$ cat config.mk
export PLATFORM = ihp-sg13g2
export DESIGN_NAME = calc_seq_flat
export DESIGN_NICKNAME = d
export VERILOG_FILES = /design/src/rtl/calc_pkg.sv /design/src/rtl/calc_seq_if.sv /design/src/rtl/calc_seq_mem.sv /design/src/rtl/calc_seq.sv /design/src/flat_wrapper.sv
export SDC_FILE = /design/constraint.sdc
export NUM_CORES = 1
export LEC_CHECK = 0
export CORE_AREA = 20 20 189 209
export CTS_BUF_LIST = sg13g2_buf_4
export CTS_CLUSTER_SIZE = 7
export DETAILED_ROUTE_END_ITERATION = 12
export DIE_AREA = 0 0 209 229
export DONT_BUFFER_PORTS = 1
export HOLD_SLACK_MARGIN = 0.03
export PLACE_DENSITY = 0.8
export SYNTH_ARGS = -nofsm -noshare
export SYNTH_HDL_FRONTEND = slang
export SYNTH_HIERARCHICAL = 1
export SYNTH_SLANG_ARGS = --single-unit
$ cat constraint.sdc
create_clock -name clk -period 1.4 [get_ports clk]
set_input_delay 0.28 -clock clk [delete_from_list [all_inputs] [get_ports clk]]
set_output_delay 0.28 -clock clk [all_outputs]
set_load 0.01 [all_outputs]
$ cat src/rtl/calc_pkg.sv
// Shared types and constants for the calculator sequencer and its ALU encoder.
package calc_pkg;

  localparam int DATA_W = 16;
  localparam int ALU_W  = 32;
  localparam int OP_W   = 4;

  localparam logic [OP_W-1:0] ALU_ADD  = 4'h0;
  localparam logic [OP_W-1:0] ALU_SUB  = 4'h1;
  localparam logic [OP_W-1:0] ALU_AND  = 4'h2;
  localparam logic [OP_W-1:0] ALU_OR   = 4'h3;
  localparam logic [OP_W-1:0] ALU_XOR  = 4'h4;
  localparam logic [OP_W-1:0] ALU_PASS = 4'h5;

  typedef enum logic [1:0] {IDLE, RUN, DONE} state_e;

  typedef struct packed {
    logic              clr;
    logic [OP_W-1:0]   op;
    logic [DATA_W-1:0] operand;
  } entry_t;

endpackage

$ cat src/rtl/calc_seq_if.sv
// Bus between the sequencer, its configuration source and the external ALU.
// Optional port halted exists only when CALC_SEQ_HALT_ON_ZERO_EN is defined.
interface calc_seq_if #(
  parameter int DEPTH = 8,
  localparam int AW = $clog2(DEPTH)
);
  import calc_pkg::*;

  // start/abort/acc_clr and cfg strobes are single-cycle level samples, no
  // ready: they act on the edge they are seen and are dropped when not legal.
  logic                cfg_we;
  logic [AW-1:0]       cfg_addr;
  logic [OP_W-1:0]     cfg_op;
  logic                cfg_clr;
  logic [DATA_W-1:0]   cfg_operand;
  logic                cfg_len_we;
  logic [AW:0]         cfg_len;
  logic                start;
  logic                abort;
  logic                acc_clr;
  logic [OP_W-1:0]     alu_op;
  logic [ALU_W-1:0]    alu_op1;
  logic [ALU_W-1:0]    alu_op2;
  logic [ALU_W-1:0]    alu_result;
  logic                alu_zero;
  logic [DATA_W-1:0]   acc;
  logic [AW-1:0]       pc;
  logic                busy;
  logic                done;
  state_e              state_dbg;
`ifdef CALC_SEQ_HALT_ON_ZERO_EN
  logic                halted;
`endif

  modport slave (
`ifdef CALC_SEQ_HALT_ON_ZERO_EN
    output halted,
`endif
    input  cfg_we, cfg_addr, cfg_op, cfg_clr, cfg_operand, cfg_len_we, cfg_len,
    input  start, abort, acc_clr, alu_result, alu_zero,
    output alu_op, alu_op1, alu_op2, acc, pc, busy, done, state_dbg
  );

  modport master (
`ifdef CALC_SEQ_HALT_ON_ZERO_EN
    input  halted,
`endif
    output cfg_we, cfg_addr, cfg_op, cfg_clr, cfg_operand, cfg_len_we, cfg_len,
    output start, abort, acc_clr, alu_result, alu_zero,
    input  alu_op, alu_op1, alu_op2, acc, pc, busy, done, state_dbg
  );

endinterface

$ cat src/rtl/calc_seq_mem.sv
// Program store: DEPTH entries, synchronous write, combinational read, no reset.
module calc_seq_mem
  import calc_pkg::*;
#(
  parameter int DEPTH = 8,
  localparam int AW = $clog2(DEPTH)
) (
  input  logic          clk,
  input  logic          we,
  input  logic [AW-1:0] waddr,
  input  entry_t        wdata,
  input  logic [AW-1:0] raddr,
  output entry_t        rdata
);

  entry_t mem [DEPTH];

  always_ff @(posedge clk) begin
    if (we) mem[waddr] <= wdata;
  end

  assign rdata = mem[raddr];

endmodule

$ cat src/rtl/calc_seq.sv
// Program sequencer: steps the external ALU through up to DEPTH (op, operand)
// entries, one per cycle. CALC_SEQ_HALT_ON_ZERO_EN enables early halt on zero.
module calc_seq
  import calc_pkg::*;
#(
  parameter int DEPTH = 8,
  localparam int AW = $clog2(DEPTH)
) (
  input  logic clk,
  input  logic rst,
  calc_seq_if.slave bus
);

  localparam logic [AW:0] LEN_MAX = (AW+1)'(DEPTH);

  state_e            state_q, state_d;
  logic [DATA_W-1:0] acc_q, acc_d;
  logic [AW-1:0]     pc_q, pc_d;
  logic [AW:0]       len_q, len_d;
  logic              mem_we;
  logic              last_step;
  logic              halt_hit;
  entry_t            cur;
  entry_t            wr_entry;

  assign wr_entry = '{clr: bus.cfg_clr, op: bus.cfg_op, operand: bus.cfg_operand};

  calc_seq_mem #(.DEPTH(DEPTH)) u_mem (
    .clk   (clk),
    .we    (mem_we),
    .waddr (bus.cfg_addr),
    .wdata (wr_entry),
    .raddr (pc_q),
    .rdata (cur)
  );

  assign last_step = ({1'b0, pc_q} == len_q - (AW+1)'(1));

`ifdef CALC_SEQ_HALT_ON_ZERO_EN
  logic halted_q;
  // A clr step never halts: its ALU result is not what gets committed.
  assign halt_hit = bus.alu_zero && !cur.clr;

  always_ff @(posedge clk or posedge rst) begin
    if (rst) halted_q <= 1'b0;
    else if (state_q == IDLE && bus.start) halted_q <= 1'b0;
    else if (state_q == RUN && !bus.abort && halt_hit) halted_q <= 1'b1;
  end

  assign bus.halted = halted_q;
  logic unused_ok;
  assign unused_ok = ^bus.alu_result[ALU_W-1:DATA_W];
`else
  assign halt_hit = 1'b0;
  logic unused_ok;
  assign unused_ok = bus.alu_zero ^ (^bus.alu_result[ALU_W-1:DATA_W]);
`endif

  always_ff @(posedge clk or posedge rst) begin
    if (rst) begin
      state_q <= IDLE;
      acc_q   <= '0;
      pc_q    <= '0;
      len_q   <= '0;
    end else begin
      state_q <= state_d;
      acc_q   <= acc_d;
      pc_q    <= pc_d;
      len_q   <= len_d;
    end
  end

  always_comb begin
    state_d = state_q;
    acc_d   = acc_q;
    pc_d    = pc_q;
    len_d   = len_q;
    mem_we  = 1'b0;
    case (state_q)
      IDLE: begin
        mem_we = bus.cfg_we;
        if (bus.cfg_len_we) len_d = (bus.cfg_len > LEN_MAX) ? LEN_MAX : bus.cfg_len;
        if (bus.acc_clr) acc_d = '0;
        if (bus.start) begin
          pc_d    = '0;
          state_d = (len_q == '0) ? DONE : RUN;
        end
      end
      RUN: begin
        // Abort wins: the step on the bus this cycle is not committed.
        if (bus.abort) begin
          state_d = IDLE;
        end else begin
          acc_d = cur.clr ? '0 : bus.alu_result[DATA_W-1:0];
          if (last_step || halt_hit) state_d = DONE;
          else pc_d = pc_q + AW'(1);
        end
      end
      DONE:    state_d = IDLE;
      default: state_d = IDLE;
    endcase
  end

  assign bus.alu_op    = cur.op;
  assign bus.alu_op1   = {{(ALU_W-DATA_W){acc_q[DATA_W-1]}}, acc_q};
  assign bus.alu_op2   = {{(ALU_W-DATA_W){cur.operand[DATA_W-1]}}, cur.operand};
  assign bus.acc       = acc_q;
  assign bus.pc        = pc_q;
  assign bus.busy      = (state_q == RUN);
  assign bus.done      = (state_q == DONE) && !bus.abort;
  assign bus.state_dbg = state_q;

endmodule

$ cat src/flat_wrapper.sv
// flat-port wrapper written by rule: the top's interface ports become plain ports
module calc_seq_flat import calc_pkg::*;
#(
  parameter int DEPTH = 8,
  localparam int AW = $clog2(DEPTH)
)
  (clk, rst, bus_cfg_we, bus_cfg_addr, bus_cfg_op, bus_cfg_clr, bus_cfg_operand, bus_cfg_len_we, bus_cfg_len, bus_start, bus_abort, bus_acc_clr, bus_alu_result, bus_alu_zero, bus_alu_op, bus_alu_op1, bus_alu_op2, bus_acc, bus_pc, bus_busy, bus_done, bus_state_dbg);
  calc_seq_if #(.DEPTH(DEPTH)) bus_i ();
  input  logic clk;
  input  logic rst;
  input wire logic [$bits(bus_i.cfg_we)-1:0] bus_cfg_we;
  input wire logic [$bits(bus_i.cfg_addr)-1:0] bus_cfg_addr;
  input wire logic [$bits(bus_i.cfg_op)-1:0] bus_cfg_op;
  input wire logic [$bits(bus_i.cfg_clr)-1:0] bus_cfg_clr;
  input wire logic [$bits(bus_i.cfg_operand)-1:0] bus_cfg_operand;
  input wire logic [$bits(bus_i.cfg_len_we)-1:0] bus_cfg_len_we;
  input wire logic [$bits(bus_i.cfg_len)-1:0] bus_cfg_len;
  input wire logic [$bits(bus_i.start)-1:0] bus_start;
  input wire logic [$bits(bus_i.abort)-1:0] bus_abort;
  input wire logic [$bits(bus_i.acc_clr)-1:0] bus_acc_clr;
  input wire logic [$bits(bus_i.alu_result)-1:0] bus_alu_result;
  input wire logic [$bits(bus_i.alu_zero)-1:0] bus_alu_zero;
  output wire logic [$bits(bus_i.alu_op)-1:0] bus_alu_op;
  output wire logic [$bits(bus_i.alu_op1)-1:0] bus_alu_op1;
  output wire logic [$bits(bus_i.alu_op2)-1:0] bus_alu_op2;
  output wire logic [$bits(bus_i.acc)-1:0] bus_acc;
  output wire logic [$bits(bus_i.pc)-1:0] bus_pc;
  output wire logic [$bits(bus_i.busy)-1:0] bus_busy;
  output wire logic [$bits(bus_i.done)-1:0] bus_done;
  output wire logic [$bits(bus_i.state_dbg)-1:0] bus_state_dbg;
  assign bus_i.cfg_we = bus_cfg_we;
  assign bus_i.cfg_addr = bus_cfg_addr;
  assign bus_i.cfg_op = bus_cfg_op;
  assign bus_i.cfg_clr = bus_cfg_clr;
  assign bus_i.cfg_operand = bus_cfg_operand;
  assign bus_i.cfg_len_we = bus_cfg_len_we;
  assign bus_i.cfg_len = bus_cfg_len;
  assign bus_i.start = bus_start;
  assign bus_i.abort = bus_abort;
  assign bus_i.acc_clr = bus_acc_clr;
  assign bus_i.alu_result = bus_alu_result;
  assign bus_i.alu_zero = bus_alu_zero;
  assign bus_alu_op = bus_i.alu_op;
  assign bus_alu_op1 = bus_i.alu_op1;
  assign bus_alu_op2 = bus_i.alu_op2;
  assign bus_acc = bus_i.acc;
  assign bus_pc = bus_i.pc;
  assign bus_busy = bus_i.busy;
  assign bus_done = bus_i.done;
  assign bus_state_dbg = bus_i.state_dbg;
  calc_seq #(.DEPTH(DEPTH)) u_core (.clk(clk), .rst(rst), .bus(bus_i));
endmodule
==> results of run 1 <==
==> cell families after synthesis <==
kind of cell,after synthesis
multiplexers,232
XOR/XNOR,1
flip-flops,193
AND/OR/NAND/NOR,68
AO/OA/AOI/OAI,30
other,1
buffers and inverters,127
==> critical path, delay by kind of cell (launching register included) <==
family                 cells  cell delay [ns]
multiplexers               2             0.39
buffers and inverters      3             0.28
flip-flops                 1             0.22
==> flip-flops by register name (all words and copies together), names as in the netlist <==
signal                flops
u_core/len_q              4
u_core/u_mem/mem        168
u_core/bus.pc             3
u_core/bus.acc           16
u_core/bus.state_dbg      2
==> stage by stage <==
| step | total power (W) | cells | setup TNS (ns) | util (%) |
|---|---|---|---|---|
| 3_3_place_gp | 0.0170 | 781 | 0 | 56.1 |
| 4_1_cts | 0.0202 | 881 | -6.24 | 62.1 |
| 2_1_floorplan | 0.0162 | 819 | 0 | - |
| 5_1_grt | 0.0213 | 891 | -8.76 | 62.8 |
| 3_5_place_dp | 0.0173 | 781 | 0 | 56.1 |
| 6_report | 0.0203 | 891 | -5.06 | 62.8 |
==> worst paths after layout <==
check | startpoint | end | slack (ns) | cells past startpoint
setup / recovery | u_core/bus.pc[2]$_DFFE_PP0P_ | bus_alu_op2[11] | -0.17 | 5
hold / removal | bus_start | u_core/bus.state_dbg[0]$_DFFE_PP0P_ | 0.08 | 3
setup reg to reg | u_core/bus.pc[2]$_DFFE_PP0P_ | u_core/bus.acc[1]$_DFFE_PP0P_ | 0.07 | 10
hold reg to reg | u_core/u_mem/mem[5][0]$_DFFE_PP_ | u_core/u_mem/mem[5][0]$_DFFE_PP_ | 0.32 | 1
max in group asynchronous | rst | u_core/bus.acc[14]$_DFFE_PP0P_ | 0.94 | 2
min in group asynchronous | rst | u_core/bus.pc[0]$_DFFE_PP0P_ | 0.16 | 1
==> cell usage after synthesis (2+ instances only) <==
master / instances / area, um2
dfrbpq_1: 193 / 9450
mux2_1: 190 / 3450
buf_1: 73 / 530
mux4_1: 42 / 1600
o21ai_1: 23 / 209
inv_1: 22 / 120
nand3_1: 20 / 181
buf_8: 14 / 330
nand2_1: 10 / 72.6
buf_2: 9 / 81.6
nand2b_1: 9 / 81.6
buf_4: 6 / 87.1
nand3b_1: 6 / 76.2
nor2_2: 6 / 65.3
a21oi_1: 3 / 27.2
buf_16: 3 / 136
nor2_1: 3 / 21.8
a21oi_2: 2 / 29.0
a22oi_1: 2 / 21.7
nor2b_1: 2 / 18.1
nor3_1: 2 / 18.1
or3_1: 2 / 25.4
==> per-layer routing <==
metal | vias to the layer above | global-route usage [%]
Metal1 | 2784 | -
Metal2 | 2543 | 21.4
Metal3 | 63 | 12.2
Metal4 | 0 | 0.132
Metal5 | - | 0
==> repair_timing <==
item	4_1_cts	5_1_grt
endpoints found under the hold margin	188	2
gates resized for setup	49	26
setup buffers	6	11
hold buffers	44	1
setup endpoints to repair	37	61
pin swaps	2	5
==> layout make-up <==
| cell class | count | area (um2) | share of cell area [%] |
|---|---|---|---|
| sequential | 193 | 9460 | 48.3 |
| timing repair buffer | 127 | 2010 | 10.3 |
| clock inverter | 1 | 5.44 | 0.0278 |
| inverter | 22 | 122 | 0.621 |
| clock buffer | 49 | 711 | 3.63 |
| tie | 168 | 1220 | 6.22 |
| multi-input combinational | 331 | 6060 | 31.0 |
==> where the power goes <==
part	internal [W]	switching [W]	total, W
Combinational	0.00329	0.00218	0.00547
Clock	0.00128	0.00126	0.00255
Sequential	0.0111	0.00118	0.0123
==> results.md, run 1 <==
* H-tree levels at 5
* Max layer used: Metal4
* Share of layout cells above drive strength 1 at 15.3%
* Max-fanout violation count at 1
* Core area at 31200 um2
* TritonRoute pass-1 iters at 4
* Post-synthesis xor/xnor area fraction at 0.0867%
* Die Area at 47900 um2
* Syn_area_per_cell at 25.7 um2
* # setup viols final at 36
* Synthesized instance count at 652
* DP Worst Slack at 0.0505 ns
* RePlAce Congestion at 0.578
* Global-route wire length before repair at 44000 um
* Routed WL per cell at 32.5 um
* Clock buffer depth at 3
* # IOs at 159
* Failing checks: max-fanout violations, negative setup slack
* Final Instance Area at 19600 um2
* Vias in the first global route at 5889
* Area after DPL at 17500 um2
* Routed length on Metal3 at 12200 um
* Post-synthesis mux area share at 30.1%
* Crit end category: primary output
* Slowest cell on crit path: mux4_1
* Final Hold Fails at 0
* Status: finished with violations
* Main combinational cell family by area after synthesis: multiplexers
* CTS Buf Count at 49
* Crit Path Category: reg -> out
* Tapcells at 0
* Hold Slack at 0.0787 ns
* Hold Path Class: in -> reg
* Critical-path cell list: buf_16 > buf_1 > buf_8 > mux4_1 > mux2_2
* Via-to-Cell Ratio at 6.05
* Clk_skew at 0.00626 ns
* Commonest non-fill, non-tap cell in the layout: dfrbpq_1
* Clk sinks at 193
* Commonest cells after routing, fill and taps aside: dfrbpq_1 (191), mux2_1 (172), tiehi (168), buf_4 (64), dlygate4sd3_1 (45)
* Tcrit/Tclk final at 112%
* Aggregate global routing overflow at 0
* Count of cell types in the netlist at 32
* Initial antenna violation count at 0
* GR Util All Layers at 8.14%
* Max Clk Rate at 0.639 GHz
* Die Ht at 229 um
* Largest net degree at the start of global routing at 17
* Fillers at 1386
* Metal2 wire length at 16400 um
* Drt total wl at 29000 um
* CTS tree: done
* Row count at 49
* Post-Synthesis Cell Area at 16800 um2
* Sequential fraction of the synthesis area at 56.4%
* P&R area growth vs syn at 17.0%
* Remaining DRCs at 0
* Max-cap violations at 0
* CP required at 1.12 ns
* Diode count at 0
* Slew HR at 90.1%
* Main synth FF type: dfrbpq_1
* DIE WIDTH at 209 um
* #FFs+latches synth at 193
* Worst setup margin at -0.165 ns
* Post-DP HPWL at 21100 um
* Ys Warns at 5
* Compound-Gate Fraction of Synth Area at 1.71%
* CP startpoint kind: register
* Clock latency on the worst-skew pair at 0.40 ns
* Worst Path Max Fanout at 7
* Via count at 5390
* Initial DRC count at 202
* Simple-gate share of the synthesized area at 3.91%
* Peak per-stage delay on the critical path at 0.23 ns
* P_leak at 885 nW
* Metal4 WL at 399 um
* Fin. max-slew vios at 0
* Clock-pin slew on the worst setup and hold paths at 0.04 ns
* Crit path DAT at 1.29 ns
* Post-layout min period at 1.57 ns
* Initial core utilization at 53.7%
* Clock Tree Root: buf_4
* Worst vdd ir at 11.7 mV
* Slew @ Worst Pin at 0.249 ns
* PwrDens at 1040 nW/um2
* Routed Antenna Nets at 0
* RSZ-0062 raised after global routing: yes
* Total Nets Final at 960
* Port bufs at 0
Note: power is estimated with default switching activity, not from simulation.
==> run 2, diff against run 1 <==
--- a/config.mk
+++ b/config.mk
@@ -12,7 +12,7 @@
 export DIE_AREA = 0 0 209 229
 export DONT_BUFFER_PORTS = 1
 export HOLD_SLACK_MARGIN = 0.03
-export PLACE_DENSITY = 0.8
+export PLACE_DENSITY = 0.79
 export SYNTH_ARGS = -nofsm -noshare
 export SYNTH_HDL_FRONTEND = slang
 export SYNTH_HIERARCHICAL = 1
==> results.md, run 2 (synthesis results as in run 1) <==
* TritonRoute pass-1 iters at 4 (unchanged)
* Remaining DRCs at 0 (unchanged)
* Area after DPL at 17500 um2 (about the same)
* GRT busiest layer: Metal2
* Drt total wl at 29500 um (+1.7%)
* Routed WL per cell at 33.0 um (+1.5%)
* Clk sinks at 193 (unchanged)
* Initial core utilization at 53.7% (unchanged)
* Commonest cells after routing, fill and taps aside: dfrbpq_1 (190), mux2_1 (176), tiehi (168), buf_4 (53), dlygate4sd3_1 (44)
* CTS tree: done
* Grt Metal2 use at 21.3% (-0.17 points)
* Global-route wire length before repair at 44200 um (+0.39%)
* RePlAce Congestion at 0.559 (-3.3%)
* Metal3 Use GR at 12.4% (+0.21 points)
* PwrDens at 1040 nW/um2 (-0.22%)
* Initial antenna violation count at 0 (unchanged)
* NetSw at 0.00468 W (+0.98%)
* Commonest non-fill, non-tap cell in the layout: dfrbpq_1
* Sequential fraction of design power at 60.8% (+0.2 points)
* # IOs at 159 (unchanged)
* Logic pwr share at 26.6% (-0.3 points)
* Core area at 31200 um2 (unchanged)
* GR Util Metal4 at 0.0851% (-0.047 points)
* Worst Path Max Fanout at 6 (-1)
* Final Util at 62.7% (-0.076 points)
* Post-DP HPWL at 21300 um (+0.98%)
* P&R area growth vs syn at 16.8%
* Int Pwr at 0.0156 W (-0.73%)
* DIE WIDTH at 209 um (unchanged)
* Tapcells at 0 (unchanged)
* Reg2Reg Depth at 9 (-1)
* Vias in the first global route at 5960 (+1.2%)
* CP required at 1.12 ns (about the same)
* Port bufs at 0 (unchanged)
* Worst setup margin at -0.157 ns (+0.00860 ns)
* RR Endpoint: u_core/bus.acc[0]$_DFFE_PP0P_
* Share of layout cells above drive strength 1 at 15.2% (-0.034 points)
* Slew HR at 88.1% (-1.9 points)
* Clock-pin slew on the worst setup and hold paths at 0.05 ns (about the same)
* Slew @ Worst Pin at 0.298 ns (+0.0488 ns)
* Crit Path Category: reg -> out
* Aggregate global routing overflow at 0 (unchanged)
* Diode count at 0 (unchanged)
* Clock Tree Root: buf_4
* Initial DRC count at 251 (+24%)
* Fin. max-slew vios at 0 (unchanged)
* H-tree levels at 5 (unchanged)
* Sw frac at 23.1% (+0.30 points)
* Critical Path End: bus_alu_op2[11]
* Worst R2R Setup Slack at 0 ns (-0.07 ns)
* Max-cap violations at 0 (unchanged)
* Crit path DAT at 1.28 ns (about the same)
* Largest net degree at the start of global routing at 17 (unchanged)
* CTS Buf Count at 49 (unchanged)
* Biggest register: u_core/u_mem/mem
* Power Total at 0.0203 W (-0.34%)
* Crit end category: primary output
* Total Nets Final at 962 (+0.21%)
* Final Instance Area at 19600 um2 (-0.12%)
* Via-to-Cell Ratio at 6.09 (+0.74%)
* Final Hold Fails at 0 (unchanged)
* Clock latency on the worst-skew pair at 0.40 ns (about the same)
* CP Launch Point: u_core/bus.pc[2]$_DFFE_PP0P_
* Max-fanout violation count at 1 (unchanged)
* Die Area at 47900 um2 (unchanged)
* # setup viols final at 37 (+2.8%)
* P_leak at 888 nW (+0.33%)
* Via count at 5442 (+0.96%)
* Clock buffer depth at 3 (unchanged)
* Post-layout min period at 1.56 ns (-0.00860 ns)
* Failing checks: max-fanout violations, negative setup slack
* Clk_skew at 0.0104 ns (+0.00416 ns)
* Clock power share at 12.5% (about the same)
* DP Worst Slack at 0.0467 ns (-0.00383 ns)
* CP startpoint kind: register
* Worst vdd ir at 8.62 mV (-26%)
* Tcrit/Tclk final at 111% (-0.61 points)
* Max Clk Rate at 0.642 GHz (+0.55%)
* Status: finished with violations
* Die Ht at 229 um (unchanged)
* Hold Path Class: in -> reg
* R2r startpoint: u_core/bus.pc[2]$_DFFE_PP0P_
* Routed Antenna Nets at 0 (unchanged)
* Max FFs per register at 168 (unchanged)
* GR Util All Layers at 8.15% (+0.012 points)
* Row count at 49 (unchanged)
* RSZ-0062 raised after global routing: yes
[run 2: what timing repair did]
| action | in CTS | in global routing |
|---|---|---|
| setup endpoints to repair | 37 | 65 |
| pin swaps | 5 | 9 |
| gates resized for setup | 46 | 23 |
| hold endpoints to repair | 188 | 0 |
| setup buffers | 12 | 6 |
| gates cloned | 0 | 0 |
| hold buffers | 44 | 0 |
[run 2: how the worst min path moves through the flow]
stage,slack [ns],endpoint,start,cells after the start
floorplan,0.29,u_core/len_q[1]$_DFFE_PP0P_,u_core/len_q[1]$_DFFE_PP0P_,2
global placement,0.31,u_core/u_mem/mem[3][15]$_DFFE_PP_,u_core/u_mem/mem[3][15]$_DFFE_PP_,1
detailed placement,0.31,u_core/u_mem/mem[2][1]$_DFFE_PP_,u_core/u_mem/mem[2][1]$_DFFE_PP_,1
CTS,0.03,u_core/bus.state_dbg[0]$_DFFE_PP0P_,bus_abort,3
global route,0.03,u_core/bus.pc[0]$_DFFE_PP0P_,bus_abort,3
finish,0.06,u_core/bus.state_dbg[0]$_DFFE_PP0P_,bus_abort,3
[run 2: power groups by stage]
stage | clock network, W | registers [W] | logic (W)
CTS | 0.00256 | 0.0123 | 0.00531
detailed placement | 0 | 0.0124 | 0.00483
global placement | 0 | 0.0123 | 0.00469
floorplan | 0 | 0.0119 | 0.00424
global route | 0.00279 | 0.0125 | 0.00584
finish | 0.00254 | 0.0123 | 0.00540
[run 2: routing by layer]
layer | wire [um] | up-vias
Metal4 | 664 | 0
Metal1 | - | 2786
Metal3 | 12500 | 104
Metal5 | 0 | -
Metal2 | 16300 | 2552
[run 2: worst max-delay path, cell delays in order (launching register included)]
cell,delay [ns]
dfrbpq_2,0.21
buf_8,0.10
buf_2,0.15
mux4_1,0.26
mux2_1,0.16
[run 2: per-stage QoR]
step                      TNS, ns  hold slack, ns  instances
after CTS                   -6.11          0.0334        888
after global placement          0           0.308        782
after detailed placement        0           0.309        782
after floorplan                 0           0.293        819
after global routing        -8.30          0.0340        893
final                       -4.40          0.0593        893
[run 2: layout make-up]
| class | instances | area, um2 |
|---|---|---|
| Clock buffer | 49 | 711 |
| Tie cell | 168 | 1220 |
| Clock inverter | 1 | 5.44 |
| Multi-Input combinational cell | 331 | 6040 |
| Fill cell | 1387 | 11600 |
| Sequential cell | 193 | 9460 |
| Timing Repair Buffer | 129 | 2010 |
| Inverter | 22 | 123 |
==> run 3, diff against run 2 <==
--- a/config.mk
+++ b/config.mk
@@ -17,3 +17,4 @@
 export SYNTH_HDL_FRONTEND = slang
 export SYNTH_HIERARCHICAL = 1
 export SYNTH_SLANG_ARGS = --single-unit
+export TNS_END_PERCENT = 20
==> results.md, run 3 (synthesis results as in run 1) <==
* Global-route wire length before repair at 43900 um (-0.64%)
* Slew HR at 88.5% (+0.42 points)
* Clk sinks at 193 (unchanged)
* Clock power share at 12.6% (about the same)
* Sw frac at 22.9% (-0.14 points)
* DIE WIDTH at 209 um (unchanged)
* Die Area at 47900 um2 (unchanged)
* Clock Tree Root: buf_4
* Drt total wl at 28900 um (-1.7%)
* Initial DRC count at 215 (-14%)
* Post-DP HPWL at 21300 um (unchanged)
* Peak per-stage delay on the critical path at 0.26 ns (about the same)
* Power Total at 0.0201 W (-0.90%)
* Worst Path Max Fanout at 6 (unchanged)
* Crit end category: primary output
* Diode count at 0 (unchanged)
* Clock-pin slew on the worst setup and hold paths at 0.04 ns (about the same)
* Final Util at 61.8% (-0.90 points)
* Tcrit/Tclk final at 111% (-0.51 points)
* Crit path DAT at 1.27 ns (about the same)
* Hold Path Class: in -> reg
* # IOs at 159 (unchanged)
* Routed Antenna Nets at 0 (unchanged)
* GR Util All Layers at 8.09% (-0.055 points)
* CP startpoint kind: register
* # setup viols final at 35 (-5.4%)
* Total Nets Final at 948 (-1.5%)
* Routed WL per cell at 32.9 um (-0.18%)
* Worst vdd ir at 8.47 mV (-1.7%)
* Clk_skew at 0.00709 ns (-0.00333 ns)
* Post-layout min period at 1.55 ns (-0.00708 ns)
* Aggregate global routing overflow at 0 (unchanged)
* DP Worst Slack at 0.0467 ns (unchanged)
* Commonest cells after routing, fill and taps aside: dfrbpq_1 (190), mux2_1 (177), tiehi (168), buf_4 (54), dlygate4sd3_1 (44)
* Max-cap violations at 0 (unchanged)
* Clock buffer depth at 3 (unchanged)
* Via count at 5332 (-2.0%)
* Die Ht at 229 um (unchanged)
* Worst setup margin at -0.150 ns (+0.00708 ns)
* Max Clk Rate at 0.645 GHz (+0.46%)
* Via-to-Cell Ratio at 6.07 (-0.46%)
* Max FFs per register at 168 (unchanged)
* Share of layout cells above drive strength 1 at 14.0% (-1.2 points)
* Slew @ Worst Pin at 0.288 ns (-0.0104 ns)
* Final Hold Fails at 0 (unchanged)
* RSZ-0062 raised after global routing: yes
* Tapcells at 0 (unchanged)
* H-tree levels at 5 (unchanged)
* RePlAce Congestion at 0.559 (unchanged)
* NetSw at 0.00461 W (-1.5%)
* Slowest cell on crit path: mux4_1
* P_leak at 896 nW (+0.88%)
* Initial antenna violation count at 0 (unchanged)
* P&R area growth vs syn at 15.1%
* Logic pwr share at 26.0% (-0.6 points)
* Biggest register: u_core/u_mem/mem
* Remaining DRCs at 0 (unchanged)
* Fin. max-slew vios at 0 (unchanged)
* Failing checks: max-fanout violations, negative setup slack
* Sequential fraction of design power at 61.4% (+0.6 points)
* Final Instance Area at 19300 um2 (-1.4%)
* Initial core utilization at 53.7% (unchanged)
* Largest net degree at the start of global routing at 17 (unchanged)
* Crit Path Category: reg -> out
* Vias in the first global route at 5941 (-0.32%)
* Fillers at 1411 (+1.7%)
* Port bufs at 0 (unchanged)
* CP required at 1.12 ns (about the same)
* CTS Buf Count at 49 (unchanged)
* Commonest non-fill, non-tap cell in the layout: dfrbpq_1
* Critical-path cell list: buf_8 > buf_2 > mux4_1 > mux2_1
* Row count at 49 (unchanged)
* Int Pwr at 0.0155 W (-0.73%)
* Area after DPL at 17500 um2 (unchanged)
* TritonRoute pass-1 iters at 4 (unchanged)
* Max-fanout violation count at 1 (unchanged)
* Clock latency on the worst-skew pair at 0.39 ns (about the same)
* Core area at 31200 um2 (unchanged)
* CTS tree: done
* PwrDens at 1040 nW/um2 (+0.53%)
* Status: finished with violations
-- run 3: layout make-up --
class	count	area (um2)	area share (%)
sequential	193	9460	49.0
multi-input combinational	331	6040	31.3
tie	168	1220	6.32
inverter	22	122	0.630
timing repair buffer	115	1730	8.97
clock buffer	49	711	3.69
clock inverter	1	5.44	0.0282
-- run 3: worst paths after layout --
kind,startpoint,endpoint,slack (ns),depth (start not counted)
hold reg to reg,u_core/u_mem/mem[4][16]$_DFFE_PP_,u_core/u_mem/mem[4][16]$_DFFE_PP_,0.32,1
setup / recovery,u_core/bus.pc[2]$_DFFE_PP0P_,bus_alu_op2[11],-0.15,4
max in group asynchronous,rst,u_core/len_q[1]$_DFFE_PP0P_,0.99,2
hold / removal,bus_abort,u_core/bus.state_dbg[0]$_DFFE_PP0P_,0.07,3
setup reg to reg,u_core/bus.pc[2]$_DFFE_PP0P_,u_core/bus.acc[0]$_DFFE_PP0P_,0.09,7
min in group asynchronous,rst,u_core/bus.acc[11]$_DFFE_PP0P_,0.10,1
-- run 3: stage by stage --
stage | setup TNS, ns | hold slack [ns] | std cells
after global placement | 0 | 0.308 | 782
after CTS | -5.99 | 0.0334 | 879
final | -4.10 | 0.0673 | 879
after global routing | -8.00 | 0.0345 | 879
after floorplan | 0 | 0.293 | 819
after detailed placement | 0 | 0.309 | 782
-- run 3: routing by layer --
metal	share of wire (%)	wire [um]	track usage, %
Metal5	0	0	0
Metal4	2.3	680	0.132
Metal3	43	12300	12.4
Metal2	55	15900	21.0
-- run 3: what timing repair did --
| action | 4_1_cts | 5_1_grt |
|---|---|---|
| setup buffers | 3 | 0 |
| endpoints found under the setup margin | 37 | 58 |
| hold buffers | 44 | 0 |
| pin swaps | 0 | 2 |
| resized for setup | 34 | 12 |
| hold endpoints to repair | 188 | 0 |
-- run 3: worst max-delay path: cells and delay by family (launching register included) --
kind                   cells  cell delay, ns
flip-flops                 1            0.21
multiplexers               2            0.42
buffers and inverters      2            0.25
-- run 3: power by group through the flow --
stage	registers (W)	logic, W	clock network, W
2_1_floorplan	0.0119	0.00424	0
3_3_place_gp	0.0123	0.00469	0
3_5_place_dp	0.0124	0.00483	0
4_1_cts	0.0124	0.00520	0.00256
5_1_grt	0.0125	0.00566	0.00279
6_report	0.0123	0.00522	0.00253
